This design was run with modified .lib files in place of the original ASAP7 PDK's. Gate delays, capacitances and power were changed (see the excerpt below), so these are not the results of the original ASAP7. The PDK's .lef, .gds and wire RC files are unchanged.

`src/rtl/otp_session_ctrl.sv`:
```
// rtl/otp_session_ctrl.sv - round-robin encrypt/decrypt scheduler and pad-slot tracker for the OTP engine
// Define OTP_STATS_EN to add saturating stat_enc/stat_dec/stat_err result counters.
module otp_session_ctrl #(
   parameter int SLOTS  = 8,
   parameter int IDX_W  = 3,
   parameter int DATA_W = 8
) (
   input  logic              clk,
   input  logic              rst_n,
   input  logic              enc_valid,
   output logic              enc_ready,
   input  logic [DATA_W-1:0] enc_data,
   input  logic              dec_valid,
   output logic              dec_ready,
   input  logic [DATA_W-1:0] dec_data,
   input  logic [IDX_W-1:0]  dec_idx,
   output logic              res_valid,
   input  logic              res_ready,
   output logic [DATA_W-1:0] res_data,
   output logic [IDX_W-1:0]  res_idx,
   output logic              res_is_dec,
   output logic              res_err,
   output logic              full,
   output logic              eng_ena,
   output logic              eng_decrypt,
   output logic [DATA_W-1:0] eng_data,
   output logic [IDX_W-1:0]  eng_rnum,
   input  logic [DATA_W-1:0] eng_out,
   input  logic [IDX_W-1:0]  eng_index
`ifdef OTP_STATS_EN
   ,
   output logic [7:0]        stat_enc,
   output logic [7:0]        stat_dec,
   output logic [7:0]        stat_err
`endif
);

   typedef enum logic [1:0] {S_IDLE, S_ISSUE, S_CAPTURE, S_RESP} state_t;

   state_t             state_q, state_d;
   logic [SLOTS-1:0]   slot_used_q, slot_used_d;
   logic [IDX_W-1:0]   wr_ptr_q, wr_ptr_d;
   logic               rr_last_q, rr_last_d;   // 1 = last grant went to decrypt
   logic               op_q, op_d;
   logic [DATA_W-1:0]  data_q, data_d;
   logic [IDX_W-1:0]   idx_q, idx_d;
   logic [DATA_W-1:0]  res_data_q, res_data_d;
   logic [IDX_W-1:0]   res_idx_q, res_idx_d;
   logic               res_is_dec_q, res_is_dec_d;
   logic               res_err_q, res_err_d;
   logic               full_q;
   logic               enc_elig, grant_enc, grant_dec;

   always_ff @(posedge clk) begin
      if (!rst_n) begin
         state_q      <= S_IDLE;
         slot_used_q  <= '0;
         wr_ptr_q     <= '0;
         rr_last_q    <= 1'b1;
         op_q         <= 1'b0;
         data_q       <= '0;
         idx_q        <= '0;
         res_data_q   <= '0;
         res_idx_q    <= '0;
         res_is_dec_q <= 1'b0;
         res_err_q    <= 1'b0;
         full_q       <= 1'b0;
      end else begin
         state_q      <= state_d;
         slot_used_q  <= slot_used_d;
         wr_ptr_q     <= wr_ptr_d;
         rr_last_q    <= rr_last_d;
         op_q         <= op_d;
         data_q       <= data_d;
         idx_q        <= idx_d;
         res_data_q   <= res_data_d;
         res_idx_q    <= res_idx_d;
         res_is_dec_q <= res_is_dec_d;
         res_err_q    <= res_err_d;
         full_q       <= &slot_used_d;
      end
   end

   always_comb begin
      state_d      = state_q;
      slot_used_d  = slot_used_q;
      wr_ptr_d     = wr_ptr_q;
      rr_last_d    = rr_last_q;
      op_d         = op_q;
      data_d       = data_q;
      idx_d        = idx_q;
      res_data_d   = res_data_q;
      res_idx_d    = res_idx_q;
      res_is_dec_d = res_is_dec_q;
      res_err_d    = res_err_q;
      enc_ready    = 1'b0;
      dec_ready    = 1'b0;
      eng_ena      = 1'b0;
      eng_decrypt  = 1'b0;
      eng_data     = '0;
      eng_rnum     = '0;
      enc_elig     = enc_valid & ~slot_used_q[wr_ptr_q];
      grant_enc    = 1'b0;
      grant_dec    = 1'b0;
      case (state_q)
         S_IDLE: begin
            // A blocked encrypt is not eligible, so decrypt wins regardless of rr_last
            grant_enc = enc_elig & (~dec_valid | rr_last_q);
            grant_dec = dec_valid & ~grant_enc;
            enc_ready = grant_enc;
            dec_ready = grant_dec;
            if (grant_enc) begin
               op_d      = 1'b0;
               data_d    = enc_data;
               rr_last_d = 1'b0;
               state_d   = S_ISSUE;
            end else if (grant_dec) begin
               op_d      = 1'b1;
               data_d    = dec_data;
               idx_d     = dec_idx;
               rr_last_d = 1'b1;
               if (!slot_used_q[dec_idx]) begin
                  res_data_d   = '0;
                  res_idx_d    = dec_idx;
                  res_is_dec_d = 1'b1;
                  res_err_d    = 1'b1;
                  state_d      = S_RESP;
               end else begin
                  state_d = S_ISSUE;
               end
            end
         end
         S_ISSUE: begin
            eng_ena     = 1'b1;
            eng_decrypt = op_q;
            eng_data    = data_q;
            eng_rnum    = idx_q;
            state_d     = S_CAPTURE;
         end
         S_CAPTURE: begin
            res_data_d   = eng_out;
            res_is_dec_d = op_q;
            if (!op_q) begin
               res_idx_d             = wr_ptr_q;
               res_err_d             = (eng_index != wr_ptr_q);
               slot_used_d[wr_ptr_q] = 1'b1;
               wr_ptr_d              = wr_ptr_q + 1'b1;
            end else begin
               res_idx_d          = idx_q;
               res_err_d          = 1'b0;
               slot_used_d[idx_q] = 1'b0;
            end
            state_d = S_RESP;
         end
         S_RESP: begin
            if (res_ready) state_d = S_IDLE;
         end
         default: state_d = S_IDLE;
      endcase
   end

   assign res_valid  = (state_q == S_RESP);
   assign res_data   = res_data_q;
   assign res_idx    = res_idx_q;
   assign res_is_dec = res_is_dec_q;
   assign res_err    = res_err_q;
   assign full       = full_q;

`ifdef OTP_STATS_EN
   logic [7:0] stat_enc_q, stat_dec_q, stat_err_q;
   logic       res_fire;

   assign res_fire = res_valid & res_ready;

   always_ff @(posedge clk) begin
      if (!rst_n) begin
         stat_enc_q <= '0;
         stat_dec_q <= '0;
         stat_err_q <= '0;
      end else if (res_fire) begin
         if (res_err_q) begin
            if (stat_err_q != 8'hFF) stat_err_q <= stat_err_q + 8'd1;
         end else if (res_is_dec_q) begin
            if (stat_dec_q != 8'hFF) stat_dec_q <= stat_dec_q + 8'd1;
         end else begin
            if (stat_enc_q != 8'hFF) stat_enc_q <= stat_enc_q + 8'd1;
         end
      end
   end

   assign stat_enc = stat_enc_q;
   assign stat_dec = stat_dec_q;
   assign stat_err = stat_err_q;
`endif

endmodule

```
`config.mk`:
```
export PLATFORM = asap7
export DESIGN_NAME = otp_session_ctrl
export DESIGN_NICKNAME = d
export VERILOG_FILES = /design/src/rtl/otp_session_ctrl.sv
export SDC_FILE = /design/constraint.sdc
export NUM_CORES = 1
export LEC_CHECK = 0
export BUFFER_PORTS_ARGS = -buffer_cell BUFx2_ASAP7_75t_R
export CAP_MARGIN = 0
export CORE_AREA = 1.5 1.5 9.5 13.6
export CORNER = WC
export CTS_CLUSTER_SIZE = 30
export DETAILED_ROUTE_END_ITERATION = 12
export DIE_AREA = 0 0 11 15.1
export MAX_ROUTING_LAYER = M5
export SLEW_MARGIN = 20
export SYNTH_ARGS = -nofsm -noshare
export SYNTH_HDL_FRONTEND = slang
export SYNTH_SLANG_ARGS = --single-unit
export TNS_END_PERCENT = 50
export WC_NLDM_LIB_FILES = /design/modified/asap7sc7p5t_AO_RVT_SS_nldm_211120.lib /design/modified/asap7sc7p5t_INVBUF_RVT_SS_nldm_220122.lib /design/modified/asap7sc7p5t_OA_RVT_SS_nldm_211120.lib /design/modified/asap7sc7p5t_SIMPLE_RVT_SS_nldm_211120.lib /design/modified/asap7sc7p5t_SEQ_RVT_SS_nldm_220123.lib
```
`constraint.sdc`:
```
# times in ps, capacitances in fF
create_clock -name clk -period 520 [get_ports clk]
set_clock_uncertainty 5 [all_clocks]
set_input_delay 26 -clock clk [delete_from_list [all_inputs] [get_ports clk]]
set_output_delay 26 -clock clk [all_outputs]
set_load 2 [all_outputs]
```
`asap7_excerpts/config.mk`:
```
# Excerpt of asap7/config.mk
# The design's config.mk overrides what is set with ?=.
export DONT_USE_CELLS          = *x1p*_ASAP7* *xp*_ASAP7*
export DONT_USE_CELLS          += SDF* ICG*
export MIN_ROUTING_LAYER       ?= M2
export MIN_CLK_ROUTING_LAYER   ?= M4
export MAX_ROUTING_LAYER       ?= M7
```
`asap7_excerpts/tech.lef`:
```
# Excerpt of asap7/lef/asap7_tech_1x_201209.lef
LAYER M1
  TYPE ROUTING ;
  DIRECTION VERTICAL ;
  PITCH 0.036 ;
  WIDTH 0.018 ;
END M1
LAYER M2
  TYPE ROUTING ;
  DIRECTION HORIZONTAL ;
  WIDTH 0.018 ;
  PITCH 0.045 0.036 ;
END M2
LAYER M3
  TYPE ROUTING ;
  DIRECTION VERTICAL ;
  PITCH 0.036 ;
  WIDTH 0.018 ;
END M3
LAYER M4
  TYPE ROUTING ;
  DIRECTION HORIZONTAL ;
  PITCH 0.048 ;
  WIDTH 0.024 ;
END M4
LAYER M5
  TYPE ROUTING ;
  DIRECTION VERTICAL ;
  PITCH 0.048 ;
  WIDTH 0.024 ;
END M5
LAYER M6
  TYPE ROUTING ;
  DIRECTION HORIZONTAL ;
  PITCH 0.064 ;
  WIDTH 0.032 ;
END M6
LAYER M7
  TYPE ROUTING ;
  DIRECTION VERTICAL ;
  PITCH 0.064 ;
  WIDTH 0.032 ;
  TYPE ROUTING ;
  DIRECTION VERTICAL ;
END M7
# Excerpt of asap7/lef/asap7sc7p5t_28_R_1x_220121a.lef
SITE asap7sc7p5t
  CLASS CORE ;
  SIZE 0.054 BY 0.270 ;
END asap7sc7p5t
```
`asap7_excerpts/setRC.tcl`:
```
# Excerpt of asap7/setRC.tcl
# Resistance in kohm and capacitance in fF, per um of wire. Final timing uses extracted values instead.
set_layer_rc -layer M2 -resistance 4.62311E-02 -capacitance 1.84542E-01
set_layer_rc -layer M3 -resistance 3.63251E-02 -capacitance 1.53955E-01
set_layer_rc -layer M4 -resistance 2.03083E-02 -capacitance 1.89434E-01
set_layer_rc -layer M5 -resistance 1.93005E-02 -capacitance 1.71593E-01
set_layer_rc -layer M6 -resistance 1.18619E-02 -capacitance 1.76146E-01
set_layer_rc -layer M7 -resistance 1.25311E-02 -capacitance 1.47030E-01
set_wire_rc -signal -resistance 3.23151E-02 -capacitance 1.73323E-01
set_wire_rc -clock -resistance 5.13971E-02 -capacitance 1.44549E-01
```
`asap7_excerpts/modified/cells.lib`:
```
/* modified .lib (not the original values) */
/* An excerpt, not the whole library; the values are the modified ones that the flow read. It holds,
   for a selection of cell families, the type with the most instances after synthesis of the first
   run. Some cells of the worst setup path after synthesis of the first run are included. Some of
   that path's arcs have their delay table, with only the index points near the path's slews and
   loads. Where several tables fit an arc's edges, the slowest sets its delay; tables that set no
   delay on this path are left out. The other tables are samples, cut to their first index points.
   All files have the units and conditions of the first. Everything else is left out. */
/* /design/modified/asap7sc7p5t_AO_RVT_SS_nldm_211120.lib (modified) */
library (asap7sc7p5t_AO_RVT_SS_nldm_211120) {
  delay_model : table_lookup;
  capacitive_load_unit (1,ff);
  leakage_power_unit : "1pW";
  time_unit : "1ps";
  voltage_unit : "1V";
  input_threshold_pct_fall : 50;
  input_threshold_pct_rise : 50;
  nom_voltage : 0.63;
  output_threshold_pct_fall : 50;
  output_threshold_pct_rise : 50;
  slew_lower_threshold_pct_fall : 10;
  slew_lower_threshold_pct_rise : 10;
  slew_upper_threshold_pct_fall : 90;
  slew_upper_threshold_pct_rise : 90;
  lu_table_template (delay_template_7x7_x1) {
    variable_1 : input_net_transition;
    variable_2 : total_output_net_capacitance;
  }
  cell (AO21x1_ASAP7_75t_R) {
    area : 0.08748;
    leakage_power () {
      value : 2138.06;
    }
    pin (Y) {
      direction : output;
      function : "(A1 * A2) + (B)";
      timing () {
        related_pin : "B";
        timing_sense : positive_unate;
        timing_type : combinational;
        when : "(!A1 * A2)";
        cell_fall (delay_template_7x7_x1) {
          index_1 ("20, 40, 80");
          index_2 ("0.72, 1.44");
          values ( \
            "27.5716, 31.2317", \
            "31.2898, 34.9519", \
            "36.6562, 40.5836" \
          );
        }
      }
    }
    pin (A1) {
      direction : input;
      capacitance : 0.519651;
      rise_capacitance : 0.519651;
      fall_capacitance : 0.512131;
    }
    pin (A2) {
      direction : input;
      capacitance : 0.533535;
      rise_capacitance : 0.533294;
      fall_capacitance : 0.533535;
    }
    pin (B) {
      direction : input;
      capacitance : 0.534432;
      rise_capacitance : 0.530594;
      fall_capacitance : 0.534432;
    }
  }
}
/* /design/modified/asap7sc7p5t_INVBUF_RVT_SS_nldm_220122.lib (modified) */
library (asap7sc7p5t_INVBUF_RVT_SS_nldm_211120) {
  lu_table_template (delay_template_7x7_x1) {
    variable_1 : input_net_transition;
    variable_2 : total_output_net_capacitance;
  }
  cell (BUFx2_ASAP7_75t_R) {
    area : 0.0729;
    leakage_power () {
      value : 2357.38;
    }
    pin (Y) {
      direction : output;
      function : "A";
    }
    pin (A) {
      direction : input;
      capacitance : 0.37481;
      rise_capacitance : 0.37481;
      fall_capacitance : 0.374718;
    }
  }
  cell (BUFx3_ASAP7_75t_R) {
    area : 0.08748;
    pin (Y) {
      direction : output;
      function : "A";
      timing () {
        related_pin : "A";
        timing_sense : positive_unate;
        timing_type : combinational;
        cell_fall (delay_template_7x7_x1) {
          index_1 ("40, 80");
          index_2 ("2.88, 5.76");
          values ( \
            "50.1001, 57.1376", \
            "63.6375, 70.9832" \
          );
        }
      }
    }
    pin (A) {
      direction : input;
      capacitance : 0.434903;
      rise_capacitance : 0.434865;
      fall_capacitance : 0.434903;
    }
  }
  cell (INVx1_ASAP7_75t_R) {
    area : 0.04374;
    leakage_power () {
      value : 756.659;
    }
    pin (Y) {
      direction : output;
      function : "!A";
      timing () {
        related_pin : "A";
        timing_sense : negative_unate;
        timing_type : combinational;
        cell_rise (delay_template_7x7_x1) {
          index_1 ("5, 10, 20");
          index_2 ("0.72, 1.44, 2.88");
          values ( \
            "11.2277, 16.5243, 26.9829", \
            "13.2272, 18.5604, 29.0309", \
            "17.1873, 22.6325, 33.1266" \
          );
        }
      }
    }
    pin (A) {
      direction : input;
      capacitance : 0.509314;
      rise_capacitance : 0.509314;
      fall_capacitance : 0.508739;
    }
  }
}
/* /design/modified/asap7sc7p5t_OA_RVT_SS_nldm_211120.lib (modified) */
library (asap7sc7p5t_OA_RVT_SS_nldm_211120) {
  lu_table_template (delay_template_7x7_x1) {
    variable_1 : input_net_transition;
    variable_2 : total_output_net_capacitance;
  }
  power_lut_template (power_template_7x7_x1) {
    variable_1 : input_transition_time;
    variable_2 : total_output_net_capacitance;
  }
  cell (OA211x2_ASAP7_75t_R) {
    area : 0.11664;
    leakage_power () {
      value : 2963.03;
    }
    pin (Y) {
      direction : output;
      function : "(A1 * B * C) + (A2 * B * C)";
      internal_power () {
        related_pin : "C";
        when : "(!A1 * A2 * B)";
        rise_power (power_template_7x7_x1) {
          index_1 ("5, 10, 20");
          index_2 ("1.44, 2.88");
          values ( \
            "0.0865224, 0.0887898", \
            "0.0861156, 0.0883896", \
            "0.0853992, 0.0878538" \
          );
        }
      }
    }
    pin (A1) {
      direction : input;
      capacitance : 0.371065;
      rise_capacitance : 0.369044;
      fall_capacitance : 0.371065;
    }
    pin (A2) {
      direction : input;
      capacitance : 0.39475;
      rise_capacitance : 0.39475;
      fall_capacitance : 0.394381;
    }
    pin (B) {
      direction : input;
      capacitance : 0.299252;
      rise_capacitance : 0.299252;
      fall_capacitance : 0.295147;
    }
    pin (C) {
      direction : input;
      capacitance : 0.307628;
      rise_capacitance : 0.307628;
      fall_capacitance : 0.301981;
    }
  }
  cell (OA33x2_ASAP7_75t_R) {
    area : 0.1458;
    pin (Y) {
      direction : output;
      function : "(A1 * B1) + (A1 * B2) + (A1 * B3) + (A2 * B1) + (A2 * B2) + (A2 * B3) + (A3 * B1) + (A3 * B2) + (A3 * B3)";
      timing () {
        related_pin : "B1";
        timing_sense : positive_unate;
        timing_type : combinational;
        when : "(A1 * !A2 * !A3 * !B2 * !B3)";
        cell_fall (delay_template_7x7_x1) {
          index_1 ("5, 10");
          index_2 ("1.44, 2.88");
          values ( \
            "58.7574, 65.9623", \
            "59.8822, 67.0931" \
          );
        }
      }
    }
    pin (A1) {
      direction : input;
      capacitance : 0.389885;
      rise_capacitance : 0.389885;
      fall_capacitance : 0.389885;
    }
    pin (A2) {
      direction : input;
      capacitance : 0.366772;
      rise_capacitance : 0.366772;
      fall_capacitance : 0.365668;
    }
    pin (A3) {
      direction : input;
      capacitance : 0.41738;
      rise_capacitance : 0.41738;
      fall_capacitance : 0.411528;
    }
    pin (B1) {
      direction : input;
      capacitance : 0.416014;
      rise_capacitance : 0.41243;
      fall_capacitance : 0.416014;
    }
    pin (B2) {
      direction : input;
      capacitance : 0.399838;
      rise_capacitance : 0.396942;
      fall_capacitance : 0.399838;
    }
    pin (B3) {
      direction : input;
      capacitance : 0.445489;
      rise_capacitance : 0.445489;
      fall_capacitance : 0.445213;
    }
  }
}
/* /design/modified/asap7sc7p5t_SIMPLE_RVT_SS_nldm_211120.lib (modified) */
library (asap7sc7p5t_SIMPLE_RVT_SS_nldm_211120) {
  lu_table_template (delay_template_7x7_x1) {
    variable_1 : input_net_transition;
    variable_2 : total_output_net_capacitance;
  }
  power_lut_template (power_template_7x7_x1) {
    variable_1 : input_transition_time;
    variable_2 : total_output_net_capacitance;
  }
  cell (AND3x1_ASAP7_75t_R) {
    area : 0.08748;
    leakage_power () {
      value : 1899.83;
    }
    pin (Y) {
      direction : output;
      function : "(A * B * C)";
      timing () {
        related_pin : "A";
        timing_sense : positive_unate;
        timing_type : combinational;
        cell_rise (delay_template_7x7_x1) {
          index_1 ("5, 10");
          index_2 ("0.72, 1.44, 2.88");
          values ( \
            "24.9195, 29.4527, 37.3172", \
            "25.8601, 30.3666, 38.2536" \
          );
        }
      }
      internal_power () {
        related_pin : "C";
        rise_power (power_template_7x7_x1) {
          index_1 ("5, 10, 20");
          index_2 ("0.72, 1.44");
          values ( \
            "0.0767324, 0.0795839", \
            "0.0749012, 0.0776893", \
            "0.0723504, 0.0749619" \
          );
        }
      }
    }
    pin (A) {
      direction : input;
      capacitance : 0.554155;
      rise_capacitance : 0.552516;
      fall_capacitance : 0.554155;
    }
    pin (B) {
      direction : input;
      capacitance : 0.516244;
      rise_capacitance : 0.516244;
      fall_capacitance : 0.507004;
    }
    pin (C) {
      direction : input;
      capacitance : 0.515446;
      rise_capacitance : 0.515446;
      fall_capacitance : 0.50442;
    }
  }
  cell (NAND2x1_ASAP7_75t_R) {
    area : 0.08748;
    leakage_power () {
      value : 1866.42;
    }
    pin (Y) {
      direction : output;
      function : "(!A) + (!B)";
      timing () {
        related_pin : "B";
        timing_sense : negative_unate;
        timing_type : combinational;
        cell_rise (delay_template_7x7_x1) {
          index_1 ("10, 20");
          index_2 ("0.72, 1.44");
          values ( \
            "13.6819, 18.535", \
            "17.197, 21.8733" \
          );
        }
      }
    }
    pin (A) {
      direction : input;
      capacitance : 0.776915;
      rise_capacitance : 0.776915;
      fall_capacitance : 0.749633;
    }
    pin (B) {
      direction : input;
      capacitance : 0.776533;
      rise_capacitance : 0.776456;
      fall_capacitance : 0.776533;
    }
  }
  cell (NOR2x1_ASAP7_75t_R) {
    area : 0.08748;
    leakage_power () {
      value : 1541.88;
    }
    pin (Y) {
      direction : output;
      function : "(!A * !B)";
      timing () {
        related_pin : "A";
        timing_sense : negative_unate;
        timing_type : combinational;
        cell_rise (delay_template_7x7_x1) {
          index_1 ("5, 10");
          index_2 ("0.72, 1.44, 2.88");
          values ( \
            "17.0125, 22.6857, 33.9081", \
            "19.0037, 24.7189, 35.9874" \
          );
        }
      }
    }
    pin (A) {
      direction : input;
      capacitance : 0.808576;
      rise_capacitance : 0.785259;
      fall_capacitance : 0.808576;
    }
    pin (B) {
      direction : input;
      capacitance : 0.821862;
      rise_capacitance : 0.821862;
      fall_capacitance : 0.820381;
    }
  }
  cell (OR3x1_ASAP7_75t_R) {
    area : 0.08748;
    leakage_power () {
      value : 2139.1;
    }
    pin (Y) {
      direction : output;
      function : "(A) + (B) + (C)";
      timing () {
        related_pin : "A";
        timing_sense : positive_unate;
        timing_type : combinational;
        cell_rise (delay_template_7x7_x1) {
          index_1 ("5, 10");
          index_2 ("0.72, 1.44");
          values ( \
            "17.1332, 21.4737", \
            "18.6864, 23.0482" \
          );
        }
      }
    }
    pin (A) {
      direction : input;
      capacitance : 0.406392;
      rise_capacitance : 0.406392;
      fall_capacitance : 0.405845;
    }
    pin (B) {
      direction : input;
      capacitance : 0.378068;
      rise_capacitance : 0.373189;
      fall_capacitance : 0.378068;
    }
    pin (C) {
      direction : input;
      capacitance : 0.378454;
      rise_capacitance : 0.371843;
      fall_capacitance : 0.378454;
    }
  }
  cell (XOR2x2_ASAP7_75t_R) {
    area : 0.16038;
    leakage_power () {
      value : 5299.36;
    }
    pin (Y) {
      direction : output;
      function : "(A * !B) + (!A * B)";
      timing () {
        related_pin : "A";
        timing_sense : positive_unate;
        timing_type : combinational;
        when : "!B";
        cell_rise (delay_template_7x7_x1) {
          index_1 ("5, 10");
          index_2 ("1.44, 2.88");
          values ( \
            "26.5652, 31.4754", \
            "27.7366, 32.6362" \
          );
        }
      }
    }
    pin (A) {
      direction : input;
      capacitance : 0.915035;
      rise_capacitance : 0.846188;
      fall_capacitance : 0.915035;
    }
    pin (B) {
      direction : input;
      capacitance : 0.973248;
      rise_capacitance : 0.973248;
      fall_capacitance : 0.964604;
    }
  }
}
/* /design/modified/asap7sc7p5t_SEQ_RVT_SS_nldm_220123.lib (modified) */
library (asap7sc7p5t_SEQ_RVT_SS_nldm_220123) {
  lu_table_template (delay_template_7x7) {
    variable_1 : input_net_transition;
    variable_2 : total_output_net_capacitance;
  }
  power_lut_template (passive_power_template_7x1) {
    variable_1 : input_transition_time;
  }
  cell (DFFHQNx1_ASAP7_75t_R) {
    area : 0.2916;
    leakage_power () {
      value : 4501.98;
    }
    pin (QN) {
      direction : output;
      function : "IQN";
      timing () {
        related_pin : "CLK";
        timing_sense : non_unate;
        timing_type : rising_edge;
        cell_fall (delay_template_7x7) {
          index_1 ("5, 10");
          index_2 ("1.44, 2.88");
          values ( \
            "84.9766, 99.3623", \
            "86.9661, 101.366" \
          );
        }
      }
    }
    pin (CLK) {
      direction : input;
      capacitance : 0.451104;
      rise_capacitance : 0.451033;
      fall_capacitance : 0.451104;
      internal_power () {
        when : "(!D * !QN)";
        fall_power (passive_power_template_7x1) {
          index_1 ("5, 10");
          values ( \
            "0.279807, 0.278503" \
          );
        }
      }
    }
    pin (D) {
      direction : input;
      capacitance : 0.529973;
      rise_capacitance : 0.529973;
      fall_capacitance : 0.523844;
    }
    ff (IQN,IQNN) {
      clocked_on : "CLK";
      next_state : "!D";
    }
  }
}
```
Results with the modified .lib:
[The excerpt's cells in the synthesized netlist of the first run]
Instances and area
  DFFHQNx1: number 40, area 11.664 um^2
  INVx1: number 34, area 1.487 um^2
  AND3x1: number 25, area 2.187 um^2
  NAND2x1: number 25, area 2.187 um^2
  BUFx2: number 24, area 1.750 um^2
  OA211x2: number 20, area 2.333 um^2
  AO21x1: number 20, area 1.750 um^2
  NOR2x1: number 12, area 1.050 um^2
  OR3x1: number 9, area 0.787 um^2
  BUFx3: number 7, area 0.612 um^2
  XOR2x2: number 3, area 0.481 um^2
  OA33x2: number 1, area 0.146 um^2
  types not in the excerpt (24): number 84, area 10.308 um^2
  all cells: number 304, area 36.742 um^2

[Slew, load and delay along the worst setup path after synthesis of the first run]
Ideal clock, no wire load.
Launch
  path type: reg2reg
  clock arrival at the launching flip-flop: 0.0 ps
Arcs
  DFFHQNx1: arc CLK to QN, edges rise to fall, slew at the input 0.0 ps, output load 2.08 fF, cell delay 89.4 ps
  BUFx3: arc A to Y, edges fall to fall, slew at the input 51.4 ps, output load 4.87 fF, cell delay 58.9 ps
  OA211x2: arc A2 to Y, edges fall to fall, slew at the input 30.5 ps, output load 1.36 fF, cell delay 55.7 ps
  AO21x1: arc B to Y, edges fall to fall, slew at the input 24.4 ps, output load 0.42 fF, cell delay 26.8 ps
  OA33x2: arc B1 to Y, edges fall to fall, slew at the input 9.9 ps, output load 1.61 fF, cell delay 60.7 ps
  BUFx12f: arc A to Y, edges fall to fall, slew at the input 28.2 ps, output load 7.05 fF, cell delay 40.5 ps
  BUFx12f: arc A to Y, edges fall to fall, slew at the input 17.6 ps, output load 4.67 fF, cell delay 34.2 ps
  NAND2x1: arc B to Y, edges fall to rise, slew at the input 14.7 ps, output load 0.30 fF, cell delay 12.5 ps
  OA211x2: arc B to Y, edges rise to rise, slew at the input 23.3 ps, output load 0.83 fF, cell delay 41.4 ps
  BUFx6f: arc A to Y, edges rise to rise, slew at the input 18.6 ps, output load 0.53 fF, cell delay 27.9 ps
At the end point
  arrival time: 448.0 ps
  required time: 484.9 ps
  setup slack: 36.9 ps

Results with the modified .lib:
==> metrics.md, run 1 <==
| Metric | Value |
|---|---|
| Max Slew Vio Count | `0` |
| Area of the multi-input gates | `18.8 sq um` |
| Final setup violation count | `0` |
| Remaining global-route overflow | `0` |
| Synthesized net count | `339` |
| Post-synthesis cell type count | `36` |
| Number of hold violations in the final report | `0` |
| Hold depth | `4` |
| RSZ-0062 raised after global routing | `false` |
| CP required | `489 ps` |
| Die footprint | `166 sq um` |
| CTS buffer count | `5` |
| Worst stage delay on the critical path | `129 ps` |
| WL/cell | `1.82 microns` |
| Ys flop type | `DFFHQNx1` |
| DR WL M4 | `45 microns` |
| R2R depth | `7` |
| TritonCTS clock tree | `done` |
| Final Cycle Share | `97.1%` |
| Setup TNS | `0 ps` |
| Largest net degree at the start of global routing | `37` |
| Seq. cell area | `11.7 sq um` |
| Area of the core | `94.3 sq um` |
| Clk pin slew, worst setup/hold paths | `51 ps` |
| DPL Wire Length | `655 microns` |
| Synth warnings | `1` |
| Vias in the first global route | `2816` |
| Starting Density | `39.0%` |
| Starting DRT DRC Count | `78` |
| Final ANT Viol Nets | `0` |
| CP startpoint kind | `register` |
| Total routing usage reported by global routing | `8.34%` |
| Top post-synthesis cells by area | `DFFHQNx1, OA211x2, AND3x1, NAND2x1, AO21x1` |
| # placed instances | `418` |
| Max Used Layer | `M5` |
| CP max FO | `6` |
| H-tree depth | `2` |
| M3 WL | `480 microns` |
| Peak supply drop | `0.00120 V` |
| GPL Wtd Cong | `0.555` |
| Final std cells w/o fill | `475` |
| First-pass GRT wire length | `1.36 mm` |
| Relative slew slack | `57.9%` |
| DR DRC count | `0` |
| Max Clock Freq | `1980 MHz` |
| Crit path time final | `505 ps` |
| Mapped Cells | `304` |
| Hold Path Class | `in2reg` |
| Syn Std Cell Area | `36.7 sq um` |
| CP Cell Sequence | `NOR2x1 > OA211x2 > AOI211x1 > BUFx6f > AND3x1 > BUFx6f` |
| Die span in x | `11 microns` |
| Most used cell, CP | `BUFx6f` |
| Post-synth ARST share | `0%` |
| Stages on worst setup path | `6` |
| Post-synth top area share | `31.7%` |
| Io pins | `65` |
| Crit path kind | `reg2out` |
| Floorplan row count | `44` |
| Area leader, netlist | `DFFHQNx1` |
| Fillers | `533` |
| Worst setup margin | `15.0 ps` |
| Via density per instance | `6.07` |
| Post-Syn Area per Cell | `0.121 sq um` |
| Slowest cell on crit path | `DFFHQNx2` |
| Routed vias | `2882` |
| CTS Buffer Depth | `2` |
| Die Ht | `15.1 microns` |
| M2 WL | `277 microns` |
| Nets | `421` |
| Wirelength, routed | `866 microns` |
| Max-cap violations | `0` |
| CP Data Arrival Time | `474 ps` |
| CTS Root Cell | `BUFx4` |
| Crit path max-delay family | `flip-flops` |
| Clock latency on the worst-skew pair | `104 ps` |
| Fraction of layout cells with a size suffix above 1 | `48.8%` |
| Worst path buffer plus inverter count | `2` |
| Final Util | `48.6%` |
| Status | `complete, no violations` |
| Buffers on Ports | `64` |
| P&R area growth vs syn | `24.7%` |
| Pwr Density | `3520 nW/um^2` |
| Worst Setup Slack post-DPL | `34.2 ps` |
| Sequential area share after synthesis | `31.7%` |
| P_leak | `785 nW` |
| Diodes inserted | `0` |
| Yosys reg bits | `40` |
| Pre-antenna DRT Iters | `2` |
| Clk sinks | `40` |
| Crit. End Element | `output pin` |
| Actual slew at the worst max-slew pin | `135 ps` |
-- metal layers --
metal | GRT usage (%) | vias to the layer above
M1 | - | 1184
M2 | 10.8 | 1523
M3 | 15.0 | 121
M4 | 1.65 | 54
M5 | 3.31 | 0
M6 | - | 0
M7 | - | -
-- placed cells by master (no fill, tap or decap), drive strengths merged, types with 2 or more instances in the layout --
cell type and instances:
OR3 9, AO32 10, AOI22 3, AOI211 5
XOR2 3, OR5 2, DFFHQN 40, AND2 20
OAI22 2, OA211 20, NAND2 26, INV 38
AO221 2, OR4 2, OA22 2, AO21 21
AND3 25, OR2 4, AND4 3, NOR2 12
OA21 4, AOI21 4, BUF 125
-- metrics by stage --
| step | instance area, sq um | power [mW] | hold slack (ps) |
|---|---|---|---|
| after floorplan | 36.7 | 0.113 | 42.1 |
| after global placement | 40.3 | 0.115 | 60.0 |
| after detailed placement | 40.3 | 0.115 | 60.3 |
| after CTS | 44.7 | 0.160 | 0.973 |
| after global routing | 45.8 | 0.169 | 0.909 |
| final | 45.8 | 0.161 | 3.58 |
-- sequential cells by signal, indices dropped and copies added, names as in the netlist, 2 cells and up --
register     count
data_q           8
res_data         8
slot_used_q      8
idx_q            3
res_idx          3
wr_ptr_q         3
state_q          2
-- path summary, 6_finish.rpt --
path / startpoint / end / slack [ps]
min reg2reg: res_err$_SDFFE_PN0P_ / res_err$_SDFFE_PN0P_ / 80
min: dec_valid / rr_last_q$_SDFFE_PN1P_ / 4
max reg2reg: wr_ptr_q[0]$_SDFFE_PN0P_ / res_data[0]$_SDFFE_PN0P_ / 48
max: wr_ptr_q[0]$_SDFFE_PN0P_ / enc_ready / 15
-- power by group --
| group | internal, mW | switching (mW) |
|---|---|---|
| logic | 0.0290 | 0.0337 |
| registers | 0.0518 | 0.00582 |
| clock network | 0.0133 | 0.0270 |
| total | 0.0942 | 0.0665 |
-- worst min-delay path, delay by kind of cell --
| kind | cells | cell delay [ps] |
|---|---|---|
| buffers and inverters | 1 | 38 |
| and+or+nand+nor | 1 | 38 |
| AOI/OAI and AO/OA | 2 | 40 |
-- synth_stat cells (2+ instances only) --
cell type,number
OR3x1,9
OA21x2,4
DFFHQNx1,40
BUFx3,7
OR4x1,2
AND2x2,19
AOI211x1,5
NAND2x1,25
AOI21x1,4
AO21x1,20
XOR2x2,3
OR5x1,2
AOI22x1,3
OA22x2,2
NOR2x1,12
AND3x1,25
BUFx6f,10
AO32x1,10
AND4x1,3
OA211x2,20
BUFx2,24
INVx1,34
AO221x1,2
OAI22x1,2
OR2x2,4
BUFx12f,3
-- layout make-up --
| class | instances | area share, % |
|---|---|---|
| multi-input cells | 183 | 41.0 |
| flip-flops and latches | 40 | 25.5 |
| repair buffers | 120 | 22.1 |
| well taps | 88 | 5.60 |
| inverters | 36 | 3.56 |
| clock buffers | 5 | 1.11 |
| clock inverters | 3 | 1.11 |
-- repair_timing --
| action | 4_1_cts | 5_1_grt |
|---|---|---|
| setup buffers | 4 | 7 |
| hold buffers | 36 | 3 |
| endpoints found under the setup margin | 2 | 2 |
| endpoints found under the hold margin | 30 | 2 |
| pin swaps | 2 | 4 |
| gates resized for setup | 8 | 0 |
-- logic make-up after synthesis --
family | share of synthesized area [%]
buffers and inverters | 17.3
AND/OR/NAND/NOR | 25.5
XOR/XNOR | 1.31
AO/OA/AOI/OAI | 24.2
flip-flops | 31.7
(Power assumes the default switching activity.)
==> inputs of run 2 (changes only) <==
--- a/config.mk
+++ b/config.mk
@@ -6,13 +6,14 @@
 export NUM_CORES = 1
 export LEC_CHECK = 0
 export BUFFER_PORTS_ARGS = -buffer_cell BUFx2_ASAP7_75t_R
-export CAP_MARGIN = 0
+export CAP_MARGIN = 20
 export CORE_AREA = 1.5 1.5 9.5 13.6
 export CORNER = WC
 export CTS_CLUSTER_SIZE = 30
 export DETAILED_ROUTE_END_ITERATION = 12
 export DIE_AREA = 0 0 11 15.1
 export MAX_ROUTING_LAYER = M5
+export PLACE_DENSITY = 0.71
 export SLEW_MARGIN = 20
 export SYNTH_ARGS = -nofsm -noshare
 export SYNTH_HDL_FRONTEND = slang
Results with the modified .lib:
==> run 2 against run 1 <==
Against the previous run:
- routed wire length fell by 2.4%
- maximum frequency increased by 1.1%
- power down 1.8%
- worst setup slack improved by 5.3 ps
- utilization shrank 0.29 points
- clock power fell by 7.9%
- clock-buffer cell count increased by 1
- worst hold slack improved by 0.35 ps
==> metrics.md, run 2 (same netlist as run 1, synthesis figures left out) <==
| Metric | Value |
|---|---|
| Status | `complete, no violations` |
| Fillers | `485 (-9.0%)` |
| Vias in the first global route | `2900 (+3.0%)` |
| Clock latency on the worst-skew pair | `101 ps (-4 ps)` |
| Most frequent cells in the layout | `BUFx2, DFFHQNx1, INVx1` |
| Crit. End Element | `output pin` |
| CP Cell Sequence | `BUFx6f > AND2x2 > AO21x1 > OA211x2 > AO21x2 > INVx3 > BUFx2` |
| Crit path time final | `500 ps (-5.29 ps)` |
| H-tree depth | `2 (unchanged)` |
| Total routing usage reported by global routing | `8.18% (-0.16 points)` |
| CP Data Arrival Time | `469 ps (-5 ps)` |
| Buffers on Ports | `64 (unchanged)` |
| Starting Density | `39.0% (unchanged)` |
| P_leak | `780 nW (-0.62%)` |
| CTS Buffer Depth | `2 (unchanged)` |
| Final Util | `48.3% (-0.29 points)` |
| Relative slew slack | `59.3% (+1.4 points)` |
| Hold Path Class | `in2reg` |
| DR DRC count | `0 (unchanged)` |
| Final std cells w/o fill | `475 (unchanged)` |
| TritonCTS clock tree | `done` |
| Clk pin slew, worst setup/hold paths | `45 ps (-6 ps)` |
| Max-cap violations | `0 (unchanged)` |
| Commonest non-fill, non-tap cell in the layout | `BUFx2` |
| Power Total | `159 uW (-1.8%)` |
| Max Slew Vio Count | `0 (unchanged)` |
| CP startpoint kind | `register` |
| Largest net degree at the start of global routing | `37 (unchanged)` |
| Routed vias | `2919 (+1.3%)` |
| Crit path kind | `reg2out` |
| WL/cell | `1.78 microns (-2.4%)` |
| DR WL M4 | `47 microns (+4.4%)` |
| Die span in x | `11 microns (unchanged)` |
| Number of hold violations in the final report | `0 (unchanged)` |
| M3 WL | `460 microns (-4.2%)` |
| CTS Root Cell | `BUFx4` |
| CP required | `489 ps (about the same)` |
| Actual slew at the worst max-slew pin | `130 ps (-4.58 ps)` |
| Floorplan row count | `44 (unchanged)` |
| Die Ht | `15.1 microns (unchanged)` |
| Worst Setup Slack post-DPL | `33.0 ps (-1.16 ps)` |
| CP max FO | `5 (-1)` |
| P&R area growth vs syn | `24.0%` |
| Cell area after layout | `45.5 sq um (-0.60%)` |
| Diodes inserted | `0 (unchanged)` |
| Die footprint | `166 sq um (unchanged)` |
| Pre-antenna DRT Iters | `4 (+2)` |
| Wirelength, routed | `845 microns (-2.4%)` |
| Worst setup margin | `20.3 ps (+5.29 ps)` |
| Via density per instance | `6.15 (+1.3%)` |
| Slowest cell on crit path | `DFFHQNx1` |
| Final Cycle Share | `96.1% (-1.0 points)` |
| Final ANT Viol Nets | `0 (unchanged)` |
| Nets | `421 (unchanged)` |
| Max Clock Freq | `2000 MHz (+1.1%)` |
| Setup TNS | `0 ps (unchanged)` |
| First-pass GRT wire length | `1.37 mm (+0.66%)` |
| Peak supply drop | `0.000863 V (-28%)` |
| Placed instance area | `40.4 sq um (+0.36%)` |
| # placed instances | `419 (+0.24%)` |
| Clk sinks | `40 (unchanged)` |
| CTS buffer count | `5 (unchanged)` |
| Pwr Density | `3480 nW/um^2 (-1.2%)` |
| Remaining global-route overflow | `0 (unchanged)` |
| Fraction of layout cells with a size suffix above 1 | `48.1% (-0.78 points)` |
| Hold slack | `3.94 ps (+0.355 ps)` |
| RSZ-0062 raised after global routing | `false` |
| Worst path buffer plus inverter count | `3 (+1)` |
| Worst stage delay on the critical path | `110 ps (-20 ps)` |
| Starting DRT DRC Count | `68 (-13%)` |
| DPL Wire Length | `640 microns (-2.3%)` |
| GPL Wtd Cong | `0.597 (+7.7%)` |
| M2 WL | `271 microns (-2.2%)` |
| Area of the core | `94.3 sq um (unchanged)` |
| Final setup violation count | `0 (unchanged)` |
| Crit path max-delay family | `compound AO/OA/AOI/OAI gates` |
| Io pins | `65 (unchanged)` |
## run 2: cell count changes in the layout (fill, tap and decap cells not counted), sizes merged
cell     delta
BUF         +1
CKINVDC     -1
## run 2: worst register-to-register path, stage delays in order, from the launching register on
cell,delay [ps]
DFFHQNx1,110
BUFx6f,50
AND2x2,25
AO21x1,32
OA211x2,59
BUFx6f,39
NAND2x2,47
AO21x1,35
BUFx2,29
OA211x2,36
## run 2: power breakdown
| part | switching, mW | internal [mW] | leakage [nW] |
|---|---|---|---|
| clock | 0.0236 | 0.0135 | 14.7 |
| sequential | 0.00573 | 0.0518 | 155 |
| combinational | 0.0339 | 0.0293 | 610 |
## run 2: layout make-up
type	count	area (sq um)	area share, %
multi-input cells	183	18.7	41.1
flip-flops and latches	40	11.7	25.6
repair buffers	120	10.2	22.4
well taps	88	2.57	5.63
inverters	36	1.62	3.55
clock buffers	6	0.598	1.31
clock inverters	2	0.160	0.352
## run 2: path summary, 6_finish.rpt
| path | cells past startpoint | slack (ps) | end | startpoint |
|---|---|---|---|---|
| setup / recovery | 7 | 20 | dec_ready | wr_ptr_q[1]$_SDFFE_PN0P_ |
| hold / removal | 4 | 4 | data_q[5]$_SDFFE_PN0P_ | enc_data[5] |
| setup reg to reg | 9 | 35 | data_q[0]$_SDFFE_PN0P_ | wr_ptr_q[1]$_SDFFE_PN0P_ |
| hold reg to reg | 1 | 81 | res_is_dec$_SDFFE_PN0P_ | res_is_dec$_SDFFE_PN0P_ |
## run 2: metal layers
metal / global-route usage [%] / vias to the layer above / share of wire, %
M7: - / - / 0
M6: - / 0 / 0
M5: 3.53 / 0 / 7.7
M4: 1.15 / 51 / 5.6
M3: 14.6 / 161 / 54
M2: 11.0 / 1523 / 32
M1: - / 1184 / -
## run 2: repair_timing
item | CTS | global route
hold buffers | 32 | 4
setup endpoints to repair | 2 | 2
pin swaps | 3 | 1
setup buffers | 11 | 1
hold endpoints to repair | 29 | 4
cloned | 1 | 0
gates resized for setup | 2 | 0
==> inputs of run 3 (changes only) <==
==> constraint.sdc (replaced) <==
# times in ps, capacitances in fF
create_clock -name clk -period 485 [get_ports clk]
set_clock_uncertainty 5 [all_clocks]
set_input_delay 24.25 -clock clk [delete_from_list [all_inputs] [get_ports clk]]
set_output_delay 24.25 -clock clk [all_outputs]
set_load 2 [all_outputs]
Results with the modified .lib:
==> run 3 against run 2 <==
Against the previous run:
- the flow now finishes with violations (negative setup slack)
- power is 13% higher
- register-to-register slack worse by 53 ps
- final area is 2.8% higher
- routed wire length is 4.5% higher
- clock power is 21% higher
- first-iteration DRC count is 29% higher
- sequential cell count stayed put
- clock-buffer cell count stayed put
- largest cell class unchanged
==> metrics.md, run 3 (same netlist as run 1, synthesis figures left out) <==
| Metric | Value |
|---|---|
| Cell area after layout | `46.8 sq um (+2.8%)` |
| Area of the core | `94.3 sq um (unchanged)` |
| Crit path time final | `524 ps` |
| Failing checks | `negative setup slack` |
| RR Startpoint | `wr_ptr_q[1]$_SDFFE_PN0P_` |
| Clk pin slew, worst setup/hold paths | `47 ps (+2 ps)` |
| Worst setup margin | `-39.1 ps (-59.4 ps)` |
| CTS Buffer Depth | `2 (unchanged)` |
| GPL Wtd Cong | `0.612 (+2.4%)` |
| DR DRC count | `0 (unchanged)` |
| Max Slew Vio Count | `0 (unchanged)` |
| Peak supply drop | `0.00113 V (+31%)` |
| Number of hold violations in the final report | `0 (unchanged)` |
| Internal power | `108 uW (+15%)` |
| CTS buffer count | `5 (unchanged)` |
| Remaining global-route overflow | `0 (unchanged)` |
| Final Cycle Share | `108%` |
| Floorplan row count | `44 (unchanged)` |
| Sw Share | `39.2% (-0.71 points)` |
| Switching power | `70.4 uW (+11%)` |
| Buffers on Ports | `64 (unchanged)` |
| FF-to-FF End | `res_data[4]$_SDFFE_PN0P_` |
| Max-cap violations | `0 (unchanged)` |
| CP Capture Point | `enc_ready` |
| Crit path launch | `wr_ptr_q[1]$_SDFFE_PN0P_` |
| Setup TNS | `-213 ps (-213 ps)` |
| Relative slew slack | `58.6% (-0.72 points)` |
| Vias in the first global route | `2928 (+0.97%)` |
| Placed instance area | `41.1 sq um (+1.8%)` |
| CP required | `456 ps (-33 ps)` |
| DR WL M4 | `52 microns (+11%)` |
| Power Total | `179 uW (+13%)` |
| RSZ-0062 raised after global routing | `true` |
| Final setup violation count | `13 (+13)` |
| Wirelength, routed | `883 microns (+4.5%)` |
| Total routing usage reported by global routing | `8.19% (+0.010 points)` |
| Hold Path Class | `in2reg` |
| H-tree depth | `2 (unchanged)` |
| DPL Wire Length | `640 microns (about the same)` |
| Routed vias | `3034 (+3.9%)` |
| Diodes inserted | `0 (unchanged)` |
| CTS Root Cell | `BUFx4` |
| M2 WL | `275 microns (+1.5%)` |
| Crit. End Element | `output pin` |
| Pre-antenna DRT Iters | `4 (unchanged)` |
| Starting DRT DRC Count | `88 (+29%)` |
| Max Clock Freq | `1910 MHz` |
| Die footprint | `166 sq um (unchanged)` |
| Comb pwr share | `40.8% (+0.6 points)` |
| Most frequent cells in the layout | `BUFx2, DFFHQNx1, INVx1` |
| WL/cell | `1.82 microns (+2.6%)` |
| Largest net degree at the start of global routing | `37 (unchanged)` |
| Final ANT Viol Nets | `0 (unchanged)` |
| M3 WL | `486 microns (+5.7%)` |
| Io pins | `65 (unchanged)` |
| Via density per instance | `6.27 (+2.0%)` |
| P_leak | `814 nW (+4.4%)` |
| R2R depth | `9 (unchanged)` |
| Fraction of layout cells with a size suffix above 1 | `49.0% (+0.93 points)` |
| Pwr Density | `3830 nW/um^2 (+10%)` |
| Starting Density | `39.0% (unchanged)` |
| P&R area growth vs syn | `27.4%` |
| Crit path kind | `reg2out` |
| Commonest non-fill, non-tap cell in the layout | `BUFx2` |
| Flop pwr share | `34.2% (-2.2 points)` |
| Clock latency on the worst-skew pair | `103 ps (+2 ps)` |
| First-pass GRT wire length | `1.37 mm (-0.15%)` |
| Die Ht | `15.1 microns (unchanged)` |
| CP startpoint kind | `register` |
| CP Data Arrival Time | `495 ps (+26 ps)` |
| Nets | `430 (+2.1%)` |
| CP max FO | `5 (unchanged)` |
| Actual slew at the worst max-slew pin | `132 ps (+2.32 ps)` |
| Clock power share | `25.0% (+1.6 points)` |
| Flop2flop setup slack | `-18 ps (-53 ps)` |
| TritonCTS clock tree | `done` |
| Die span in x | `11 microns (unchanged)` |
| Status | `complete, but fails checks` |
| Fillers | `479 (-1.2%)` |
| Clk sinks | `40 (unchanged)` |
-- run 3: layout make-up --
class,count,area (sq um),share of cell area (%)
well taps,88,2.57,5.48
inverters,36,1.62,3.46
repair buffers,128,11.2,24.0
multi-input cells,184,18.8,40.2
clock inverters,2,0.204,0.436
clock buffers,6,0.714,1.53
flip-flops and latches,40,11.7,24.9
-- run 3: what timing repair did --
action	CTS	global route
pin swaps	5	15
hold endpoints to repair	30	2
gates cloned	1	1
setup buffers	7	5
gates resized for setup	5	0
hold buffers	37	2
endpoints found under the setup margin	2	19
-- run 3: through the flow --
step	utilization, %	hold slack, ps	worst slack, ps	cells
finish	49.6	5.29	-39.1	484
global route	49.6	1.07	-59.8	484
CTS	48.6	2.27	-35.4	476
detailed placement	43.6	58.5	26.7	424
global placement	43.6	58.3	32.0	424
floorplan	-	40.3	1.92	304
-- run 3: metal layers --
layer / global-route usage [%] / part of all wire [%]
M3: 15.0 / 55
M4: 1.15 / 5.9
M7: - / 0
M5: 3.53 / 7.7
M6: - / 0
M2: 10.5 / 31
-- run 3: how the worst min path moves through the flow --
stage,to,start,cells past startpoint
6_report,res_err$_SDFFE_PN0P_,eng_index[2],5
5_1_grt,res_err$_SDFFE_PN0P_,eng_index[2],5
4_1_cts,state_q[0]$_SDFFE_PN0P_,dec_valid,4
3_5_place_dp,res_data[4]$_SDFFE_PN0P_,eng_out[4],2
3_3_place_gp,res_data[4]$_SDFFE_PN0P_,eng_out[4],2
2_1_floorplan,res_err$_SDFFE_PN0P_,rst_n,2
-- run 3: worst max-delay path, stage by stage (launching register included) --
cell,delay (ps)
DFFHQNx1,114
BUFx6f,49
NAND2x1,12
OA211x2,57
AOI211x1,29
BUFx6f,43
BUFx6f,29
AND3x1,29
BUFx6f,31
-- run 3: power groups by stage --
| stage | combinational [mW] | clock, mW | sequential, mW |
|---|---|---|---|
| final | 0.0732 | 0.0449 | 0.0613 |
| after global routing | 0.0768 | 0.0481 | 0.0619 |
| after CTS | 0.0698 | 0.0459 | 0.0614 |
| after detailed placement | 0.0621 | 0 | 0.0634 |
| after global placement | 0.0615 | 0 | 0.0634 |
| after floorplan | 0.0594 | 0 | 0.0619 |
